<file path="src/rtl/seq_detect_ctrl.sv">
// Serial pattern detector. Holds the pattern configuration, runs a sliding
// window over qualified input bits, counts matches and halts on a threshold.
module seq_detect_ctrl #(
  parameter  int MAX_LEN = 8,
  parameter  int CNT_W   = 8,
  localparam int LW      = $clog2(MAX_LEN + 1)
) (
  input  logic               clk,
  input  logic               reset,
  input  logic               cfg_wr,
  input  logic [MAX_LEN-1:0] cfg_pattern,
  input  logic [LW-1:0]      cfg_len,
  input  logic               cfg_overlap,
  input  logic [CNT_W-1:0]   cfg_threshold,
  input  logic               start,
  input  logic               stop,
  input  logic               clr,
  input  logic               din_valid,
  input  logic               din,
  input  logic               irq_ack,
  output logic               busy,
  output logic               match,
  output logic [CNT_W-1:0]   match_count,
  output logic               irq
);

  typedef enum logic [1:0] {IDLE, ARMED, HALT} state_t;

  localparam logic [MAX_LEN-1:0] PAT_RST = MAX_LEN'(4'b1010);
  localparam logic [LW-1:0]      LEN_RST = LW'((MAX_LEN < 4) ? MAX_LEN : 4);
  localparam logic [LW-1:0]      LEN_MAX = LW'(MAX_LEN);

  state_t             state_q, state_d;
  logic [MAX_LEN-1:0] pattern_q, pattern_d;
  logic [LW-1:0]      len_q, len_d;
  logic               overlap_q, overlap_d;
  logic [CNT_W-1:0]   thr_q, thr_d;
  logic [MAX_LEN-1:0] win_q, win_d;
  logic [LW-1:0]      fill_q, fill_d;
  logic               match_q, match_d;
  logic [CNT_W-1:0]   cnt_q, cnt_d;
  logic               irq_q, irq_d;

  logic [MAX_LEN-1:0] win_nx;
  logic [LW-1:0]      fill_nx;
  logic [CNT_W-1:0]   cnt_inc;
  logic               hit;

  always_comb begin
    win_nx  = {win_q[MAX_LEN-2:0], din};
    fill_nx = (fill_q == LEN_MAX) ? fill_q : fill_q + 1'b1;
    cnt_inc = (cnt_q == '1) ? cnt_q : cnt_q + 1'b1;
    hit     = (len_q != '0) && (fill_nx >= len_q);
    for (int i = 0; i < MAX_LEN; i++)
      if (i < int'(len_q) && win_nx[i] != pattern_q[i]) hit = 1'b0;
  end

  always_comb begin
    state_d   = state_q;
    pattern_d = pattern_q;
    len_d     = len_q;
    overlap_d = overlap_q;
    thr_d     = thr_q;
    win_d     = win_q;
    fill_d    = fill_q;
    match_d   = 1'b0;
    cnt_d     = cnt_q;
    irq_d     = irq_q & ~irq_ack;

    if (cfg_wr && state_q == IDLE) begin
      pattern_d = cfg_pattern;
      len_d     = (int'(cfg_len) > MAX_LEN) ? LEN_MAX : cfg_len;
      overlap_d = cfg_overlap;
      thr_d     = cfg_threshold;
    end

    if (stop) begin
      state_d = IDLE;
    end else if (clr) begin
      win_d  = '0;
      fill_d = '0;
      cnt_d  = '0;
      irq_d  = 1'b0;
      if (state_q == HALT) state_d = IDLE;
    end else if (start && state_q != ARMED) begin
      state_d = ARMED;
      win_d   = '0;
      fill_d  = '0;
    end else if (state_q == ARMED && din_valid) begin
      win_d  = win_nx;
      fill_d = fill_nx;
      if (hit) begin
        match_d = 1'b1;
        cnt_d   = cnt_inc;
        if (!overlap_q) fill_d = '0;
        // Fire only when the count actually steps onto the threshold, so a
        // restart from HALT (or a saturated counter) never re-triggers.
        if (thr_q != '0 && cnt_inc == thr_q && cnt_q != thr_q) begin
          irq_d   = 1'b1;
          state_d = HALT;
        end
      end
    end
  end

  always_ff @(posedge clk or posedge reset) begin
    if (reset) begin
      state_q   <= IDLE;
      pattern_q <= PAT_RST;
      len_q     <= LEN_RST;
      overlap_q <= 1'b1;
      thr_q     <= '0;
      win_q     <= '0;
      fill_q    <= '0;
      match_q   <= 1'b0;
      cnt_q     <= '0;
      irq_q     <= 1'b0;
    end else begin
      state_q   <= state_d;
      pattern_q <= pattern_d;
      len_q     <= len_d;
      overlap_q <= overlap_d;
      thr_q     <= thr_d;
      win_q     <= win_d;
      fill_q    <= fill_d;
      match_q   <= match_d;
      cnt_q     <= cnt_d;
      irq_q     <= irq_d;
    end
  end

  assign busy        = (state_q == ARMED);
  assign match       = match_q;
  assign match_count = cnt_q;
  assign irq         = irq_q;

endmodule
</file>
<file path="config.mk">
export PLATFORM = asap7
export DESIGN_NAME = seq_detect_ctrl
export DESIGN_NICKNAME = d
export VERILOG_FILES = /design/src/rtl/seq_detect_ctrl.sv
export SDC_FILE = /design/constraint.sdc
export NUM_CORES = 1
export LEC_CHECK = 0
export BUFFER_PORTS_ARGS = -buffer_cell BUFx3_ASAP7_75t_R
export CAP_MARGIN = 40
export CORE_MARGIN = 1.5
export CORE_UTILIZATION = 59
export CORNER = TC
export DETAILED_ROUTE_END_ITERATION = 10
export GPL_ROUTABILITY_DRIVEN = 0
export PLACE_DENSITY = 0.82
export SYNTH_ARGS = -nofsm -noshare
export SYNTH_HDL_FRONTEND = slang
export SYNTH_SLANG_ARGS = --single-unit
</file>
<file path="constraint.sdc">
# times in ps, capacitances in fF
create_clock -name clk -period 360 [get_ports clk]
set_clock_uncertainty 20 [all_clocks]
set_input_delay 18 -clock clk [delete_from_list [all_inputs] [get_ports clk]]
set_output_delay 18 -clock clk [all_outputs]
set_load 1 [all_outputs]
</file>
==> results.md, run 1 <==
- Routed len/inst: 1.86 µm
- Final hold violation count: 0
- Max Root-Sink Buffers: 2
- Antenna Violating Nets Remaining: 0
- Worst Path Buf+Inv: 2
- Crit path cell chain: OR4x1, BUFx3, AND3x1, AO32x1, OA222x2, AND4x1, AOI21x1, BUFx2
- M4 wire len: 140 µm
- Post-synthesis register bit count: 44
- Reg2reg setup slack: 19 ps
- Synth area leaders: DFFASRHQNx1 40%, OA21x2 6.7%, NAND2x1 5.1%
- Top-count cell post-synth: DFFASRHQNx1
- Peak VDD IR: 1.93 mV
- Slowest stage delay, CP: 76 ps
- Reg-to-reg endpoint: state_q[0]
- Most instantiated cells after synthesis: 44 x DFFASRHQNx1, 33 x INVx1, 27 x OA21x2
- Worst skew pair latency: 58 ps
- Seq/Total Area, Yosys: 0.403
- Final setup violation count: 0
- Worst-margin pin slew: 109 ps
- Vias in the first global route: 3,220
- Normalized max-slew margin: 0.660
- Pins over their slew limit: 0
- Drt initial violations: 95
- Crit path DAT: 365 ps
- Crit path max-delay family: simple AND/OR/NAND/NOR gates
- Synth Cell Area: 41.4 µm²
- FP Rows: 30
- CTS tree: done
- Syn-to-layout area delta: 33.9%
- Worst Reg-to-Reg Cells: 8
- Status: complete, no violations
- Max-cap violations: 0
- Wire length on M3: 499 µm
- Reg2reg start: match_count[4]
- Fraction of layout cells with a size suffix above 1: 0.493
- Syn avg cell area: 0.142 µm²
- Share of the synthesized area in the top cell type: 0.403
- Non-filler cells, final: 527
- CP required: 383 ps
- Tcrit/Tclk final: 0.948
- Die span in y: 11.4 µm
- Path category of the worst min-delay check: primary input to flop
- Die W: 11.4 µm
- Die Area: 130 µm²
- Power Density: 5720 mW/mm²
- Drt pass-1 iters: 4
- WL final: 981 µm
- Leak pwr: 43.4 nW
- Cells on Worst Hold Path: 5
- Max Freq: 2930 MHz
- Drt drc: 0
- Overall Global Routing Usage: 0.0953
- Largest net degree at the start of global routing: 25
- Hpwl dp: 650 µm
- Crit Path Max Fanout: 7
- WHS Endpoint: state_q[1]
- Synth cell types: 35
- GRT Residual Overflow: 0
- Critical Path Start Type: flop
- CTS Sinks: 44
- Async set-or-reset flop fraction in the synthesized netlist: 1.00
- Cells after Synth: 292
- Fin nets: 496
- Initial Util: 0.615
- Total CTS buffers: 5
- Placed Cells: 438
- Crit-path slowest cell: DFFASRHQNx1
- Hold_sp: stop
- Post-route minimum period: 341 ps
- Worst setup EP type: flop
- Core Footprint: 67.4 µm²
- CTS HTree Levels: 2
- Vias/cell: 6.82
- Worst-path clk slew: 42 ps
- Port bufs: 40
- Via count: 3,595
- M2 Routed Length: 325 µm
- Top FF cell, synth: DFFASRHQNx1
- First-pass GRT wire length: 1570 µm
- Cell taking the most area after synthesis: DFFASRHQNx1
- Unrepaired setup endpoints after global routing: false
- Io pins: 41
- Setup TNS: 0 ps
- # diodes: 0
- Fill cell total of the finished layout: 303
- Ys Warns: 1
- Setup CP Type: flop to flop
- CTS root buffer: BUFx2
==> report_power, final <==
group / total [W] / switching [W] / internal [W]
sequential: 0.000127 / 0.0000133 / 0.000114
clock: 0.0000772 / 0.0000507 / 0.0000265
combinational: 0.000113 / 0.0000487 / 0.0000643
==> placed cells by master (no fill, tap or decap), types with 3 or more instances in the layout <==
cell type | Yosys | layout
OA211x2 | 7 | 7
OR3x1 | 7 | 7
AND3x1 | 21 | 21
INVx1 | 33 | 32
OA21x2 | 27 | 27
OR2x2 | 6 | 6
BUFx2 | 8 | 86
AND4x1 | 4 | 4
OR4x1 | 6 | 6
OAI22x1 | 7 | 7
XNOR2x2 | 9 | 9
OAI21x1 | 6 | 6
NOR2x1 | 7 | 7
TIEHIx1 | 1 | 44
XOR2x2 | 12 | 12
AOI21x1 | 5 | 5
OA22x2 | 3 | 3
DFFASRHQNx1 | 44 | 44
AO22x1 | 3 | 3
BUFx3 | 5 | 58
NAND2x1 | 24 | 24
AO21x1 | 14 | 14
AO32x1 | 7 | 7
AND2x2 | 9 | 9
==> layout make-up <==
cell class / count / area, µm² / share of cell area
clock inverters: 2 / 0.175 / 0.00315
well taps: 60 / 1.75 / 0.0315
repair buffers: 140 / 11.1 / 0.201
tie cells: 44 / 1.92 / 0.0347
inverters: 33 / 1.46 / 0.0263
multi-input cells: 198 / 21.8 / 0.393
flip-flops and latches: 44 / 16.7 / 0.301
clock buffers: 6 / 0.539 / 0.00973
==> kinds of logic (layout without fill, tap and decap cells) <==
| logic type | after synthesis | count (layout) | share of synthesized area |
|---|---|---|---|
| compound gates | 87 | 87 | 0.245 |
| xor+xnor | 22 | 22 | 0.0855 |
| buf+inv | 49 | 181 | 0.0700 |
| flops | 44 | 44 | 0.403 |
| other cells | 1 | 44 | 0.00106 |
| simple gates | 89 | 89 | 0.196 |
==> registers in the layout (all words and copies together) (netlist names) <==
| register | count |
|---|---|
| state_q | 2 |
| match | 1 |
| match_count | 8 |
| thr_q | 8 |
| overlap_q | 1 |
| fill_q | 4 |
| irq | 1 |
| pattern_q | 8 |
| len_q | 4 |
| win_q | 7 |
==> through the flow <==
| stage | setup WS (ps) | cell area (µm²) | utilization | total power [W] | hold slack [ps] |
|---|---|---|---|---|---|
| final | 18.6 | 55.5 | 0.823 | 0.000317 | 1.78 |
| after global routing | 13.4 | 55.5 | 0.823 | 0.000326 | 0.640 |
| after CTS | 20.8 | 55.5 | 0.823 | 0.000314 | 0.876 |
| after detailed placement | 29.5 | 48.8 | 0.725 | 0.000221 | 23.9 |
| after global placement | 32.9 | 48.8 | 0.725 | 0.000219 | 23.7 |
| after floorplan | 16.3 | 43.3 | - | 0.000203 | 8.09 |
==> what timing repair did <==
item,4_1_cts,5_1_grt
gates resized for setup,0,0
hold buffers,81,0
setup endpoints to repair,0,0
setup buffers,0,0
hold endpoints to repair,61,0
==> how the worst max path moves through the flow <==
stage	startpoint	to	slack, ps	cells after the start
final	match_count[4]	state_q[0]	19	8
after global routing	match_count[4]	state_q[0]	13	8
after CTS	match_count[2]	state_q[1]	21	6
after detailed placement	match_count[4]	state_q[1]	30	6
after global placement	match_count[2]	state_q[1]	33	6
after floorplan	match_count[4]	irq	16	7
==> tightest hold or removal path: cells and delay by family <==
kind / cells / cell delay [ps]
simple gates: 1 / 19
buf+inv: 3 / 43
compound gates: 1 / 20
==> per-layer routing <==
metal,share of wire,vias to the layer above,GRT usage
M1,-,1318,-
M2,0.33,1940,0.217
M3,0.51,314,0.200
M4,0.14,23,0.0295
M5,0.015,0,0.0157
M6,0,0,0
M7,0,-,0
Note: power is estimated with default switching activity, not from simulation.
==> run 2, diff against run 1 <==
ABC_AREA = 1   (was default)
SKIP_CTS_REPAIR_TIMING = 1   (was default)
==> run 2 against run 1 <==
Against the previous run: sequential cell count stayed put; critical path type unchanged; sequential power up 11%; combinational power up 37%.
==> results.md, run 2 <==
- Status: complete, no violations (unchanged)
- Drt initial violations: 51 (was 95)
- Worst Slack Setup Final: 15.6 ps (was 18.6 ps)
- Setup CP Type: flop to flop (unchanged)
- Worst-margin pin slew: 107 ps (was 109 ps)
- Io pins: 41 (unchanged)
- Pins over their slew limit: 0 (unchanged)
- Tcrit/Tclk final: 0.957 (was 0.948)
- Via count: 3,399 (was 3,595)
- Worst setup EP type: flop (unchanged)
- Crit Path Max Fanout: 8 (was 7)
- Most common cell after layout, fill and taps aside: BUFx2 (unchanged)
- WL final: 930 µm (was 981 µm)
- Fill cell total of the finished layout: 294 (was 303)
- Final hold violation count: 0 (unchanged)
- Fraction of layout cells with a size suffix above 1: 0.428 (was 0.493)
- Reg2reg setup slack: 16 ps (was 19 ps)
- Port bufs: 40 (unchanged)
- Vias in the first global route: 2,720 (was 3,220)
- Share of the synthesized area in the top cell type: 0.388 (was 0.403)
- Worst Reg-to-Reg Cells: 10 (was 8)
- Vias/cell: 6.05 (was 6.82)
- Commonest cells after routing, fill and taps aside: 106 x BUFx2, 51 x BUFx3, 46 x INVx1 (was 86 x BUFx2, 58 x BUFx3, 44 x DFFASRHQNx1, 44 x TIEHIx1, 32 x INVx1)
- Crit path cell chain: NOR2x2, XOR2x2, NAND2x1, OAI21x1, AOI21x1, NOR2x1, NAND2x2, NOR2x2, NAND2x2, OAI22x1 (was OR4x1, BUFx3, AND3x1, AO32x1, OA222x2, AND4x1, AOI21x1, BUFx2)
- Placed Cells: 453 (was 438)
- Max Root-Sink Buffers: 2 (unchanged)
- Hpwl dp: 601 µm (was 650 µm)
- Syn avg cell area: 0.139 µm² (was 0.142 µm²)
- First-pass GRT wire length: 1240 µm (was 1570 µm)
- Normalized max-slew margin: 0.666 (was 0.660)
- Largest net degree at the start of global routing: 33 (was 25)
- Setup TNS: 0 ps (unchanged)
- Top FF cell, synth: DFFASRHQNx1 (unchanged)
- Peak VDD IR: 2.11 mV (was 1.93 mV)
- Synth cell types: 30 (was 35)
- CP required: 392 ps (was 383 ps)
- Die Area: 133 µm² (was 130 µm²)
- Syn-to-layout area delta: 35.2% (was 33.9%)
- Path category of the worst min-delay check: primary input to flop (unchanged)
- # diodes: 0 (unchanged)
- CTS tree: done (unchanged)
- Cell taking the most area after synthesis: DFFASRHQNx1 (unchanged)
- Initial Util: 0.606 (was 0.615)
- Overall Global Routing Usage: 0.0689 (was 0.0953)
- Worst skew pair latency: 58 ps (about the same)
- Reg2reg start: fill_q[0] (was match_count[4])
- Final setup violation count: 0 (unchanged)
- Synth Cell Area: 43.0 µm² (was 41.4 µm²)
- Top-count cell post-synth: INVx1 (was DFFASRHQNx1)
- Drt pass-1 iters: 3 (was 4)
- Crit-path slowest cell: DFFASRHQNx1 (unchanged)
- Drt drc: 0 (unchanged)
- Most instantiated cells after synthesis: 47 x INVx1, 44 x DFFASRHQNx1, 43 x NOR2x1 (was 44 x DFFASRHQNx1, 33 x INVx1, 27 x OA21x2)
- CTS HTree Levels: 2 (unchanged)
- Hold_sp: cfg_threshold[5] (was stop)
- Cells after Synth: 309 (was 292)
- Die W: 11.5 µm (was 11.4 µm)
- Max-cap violations: 0 (unchanged)
- Non-filler cells, final: 562 (was 527)
- Seq/Total Area, Yosys: 0.388 (was 0.403)
- Crit path DAT: 376 ps (was 365 ps)
- Max Freq: 2900 MHz (was 2930 MHz)
- Unrepaired setup endpoints after global routing: false (unchanged)
- Cells on Worst Hold Path: 5 (unchanged)
- GRT Residual Overflow: 0 (unchanged)
- Slowest stage delay, CP: 90 ps (was 76 ps)
- Post-synthesis register bit count: 44 (unchanged)
- Antenna Violating Nets Remaining: 0 (unchanged)
- Worst-path clk slew: 48 ps (was 42 ps)
- Core Footprint: 71.0 µm² (was 67.4 µm²)
- Post-route minimum period: 344 ps (was 341 ps)
- Leak pwr: 42.1 nW (was 43.4 nW)
- CTS root buffer: BUFx2 (unchanged)
- Place WS: 21.7 ps (was 29.5 ps)
- Fin nets: 529 (was 496)
- Async set-or-reset flop fraction in the synthesized netlist: 1.00 (unchanged)
- FP Rows: 31 (was 30)
- CTS Sinks: 44 (unchanged)
- Total CTS buffers: 5 (unchanged)
- Power Density: 6350 mW/mm² (was 5720 mW/mm²)
- Die span in y: 11.5 µm (was 11.4 µm)
- WHS Endpoint: thr_q[5] (was state_q[1])
- Reg-to-reg endpoint: match_count[1] (was state_q[0])
- Synth area leaders: DFFASRHQNx1 39%, NOR2x1 8.7%, XOR2x2 5.6% (was DFFASRHQNx1 40%, OA21x2 6.7%, NAND2x1 5.1%)
- Ys Warns: 1 (unchanged)
- Routed len/inst: 1.65 µm (was 1.86 µm)
- Critical Path Start Type: flop (unchanged)
-- run 2: logic make-up (layout without fill, tap and decap cells) --
group                  after synthesis  after routing  share of synthesized area
AO/OA/AOI/OAI                       76             76                      0.201
other                                1             44                    0.00102
XOR/XNOR                            24             24                     0.0901
buffers and inverters               64            212                     0.0786
flip-flops                          44             44                      0.388
AND/OR/NAND/NOR                    100            100                      0.242
-- run 2: per-stage QoR --
stage	hold WS [ps]	total power, W	util	cell area [µm²]
after floorplan	4.74	0.000250	-	44.9
after global placement	19.9	0.000264	0.707	50.2
after detailed placement	20.7	0.000267	0.707	50.2
after CTS	-51.5	0.000336	0.716	50.8
after global routing	2.66	0.000381	0.820	58.2
final	3.07	0.000369	0.820	58.2
-- run 2: power by group --
| part | leakage [nW] | internal [W] | switching [W] |
|---|---|---|---|
| Sequential | 6.86 | 0.000119 | 0.0000217 |
| Combinational | 34.6 | 0.0000802 | 0.0000750 |
| Clock | 0.674 | 0.0000193 | 0.0000538 |
| Total | 42.1 | 0.000219 | 0.000151 |
-- run 2: how the worst max path moves through the flow --
stage / slack (ps) / from / cells after the start / to
finish: 16 / fill_q[0] / 10 / match_count[1]
global route: 3 / fill_q[1] / 11 / match_count[0]
CTS: 12 / fill_q[0] / 8 / match_count[0]
detailed placement: 22 / fill_q[0] / 8 / match_count[0]
global placement: 25 / fill_q[0] / 8 / match_count[1]
floorplan: 25 / match_count[0] / 10 / irq
-- run 2: layout make-up --
| class | count | area, µm² | area share |
|---|---|---|---|
| multi-input combinational | 200 | 22.9 | 0.394 |
| sequential | 44 | 16.7 | 0.287 |
| timing repair buffer | 152 | 11.8 | 0.203 |
| inverter | 52 | 2.36 | 0.0406 |
| tie | 44 | 1.92 | 0.0331 |
| tap | 62 | 1.81 | 0.0311 |
| clock buffer | 5 | 0.365 | 0.00627 |
| clock inverter | 3 | 0.277 | 0.00476 |
-- run 2: critical path: cells and delay by family (launching register included) --
kind | cells | cell delay, ps
XOR/XNOR | 1 | 36
flip-flops | 1 | 90
AND/OR/NAND/NOR | 6 | 132
AO/OA/AOI/OAI | 3 | 57
-- run 2: routing by layer --
metal	vias up	wire length, µm	track usage
M2	1836	308	0.150
M7	-	0	0
M3	219	507	0.146
M4	29	83	0.0211
M6	0	0	0
M5	0	31	0.0166
M1	1315	-	-
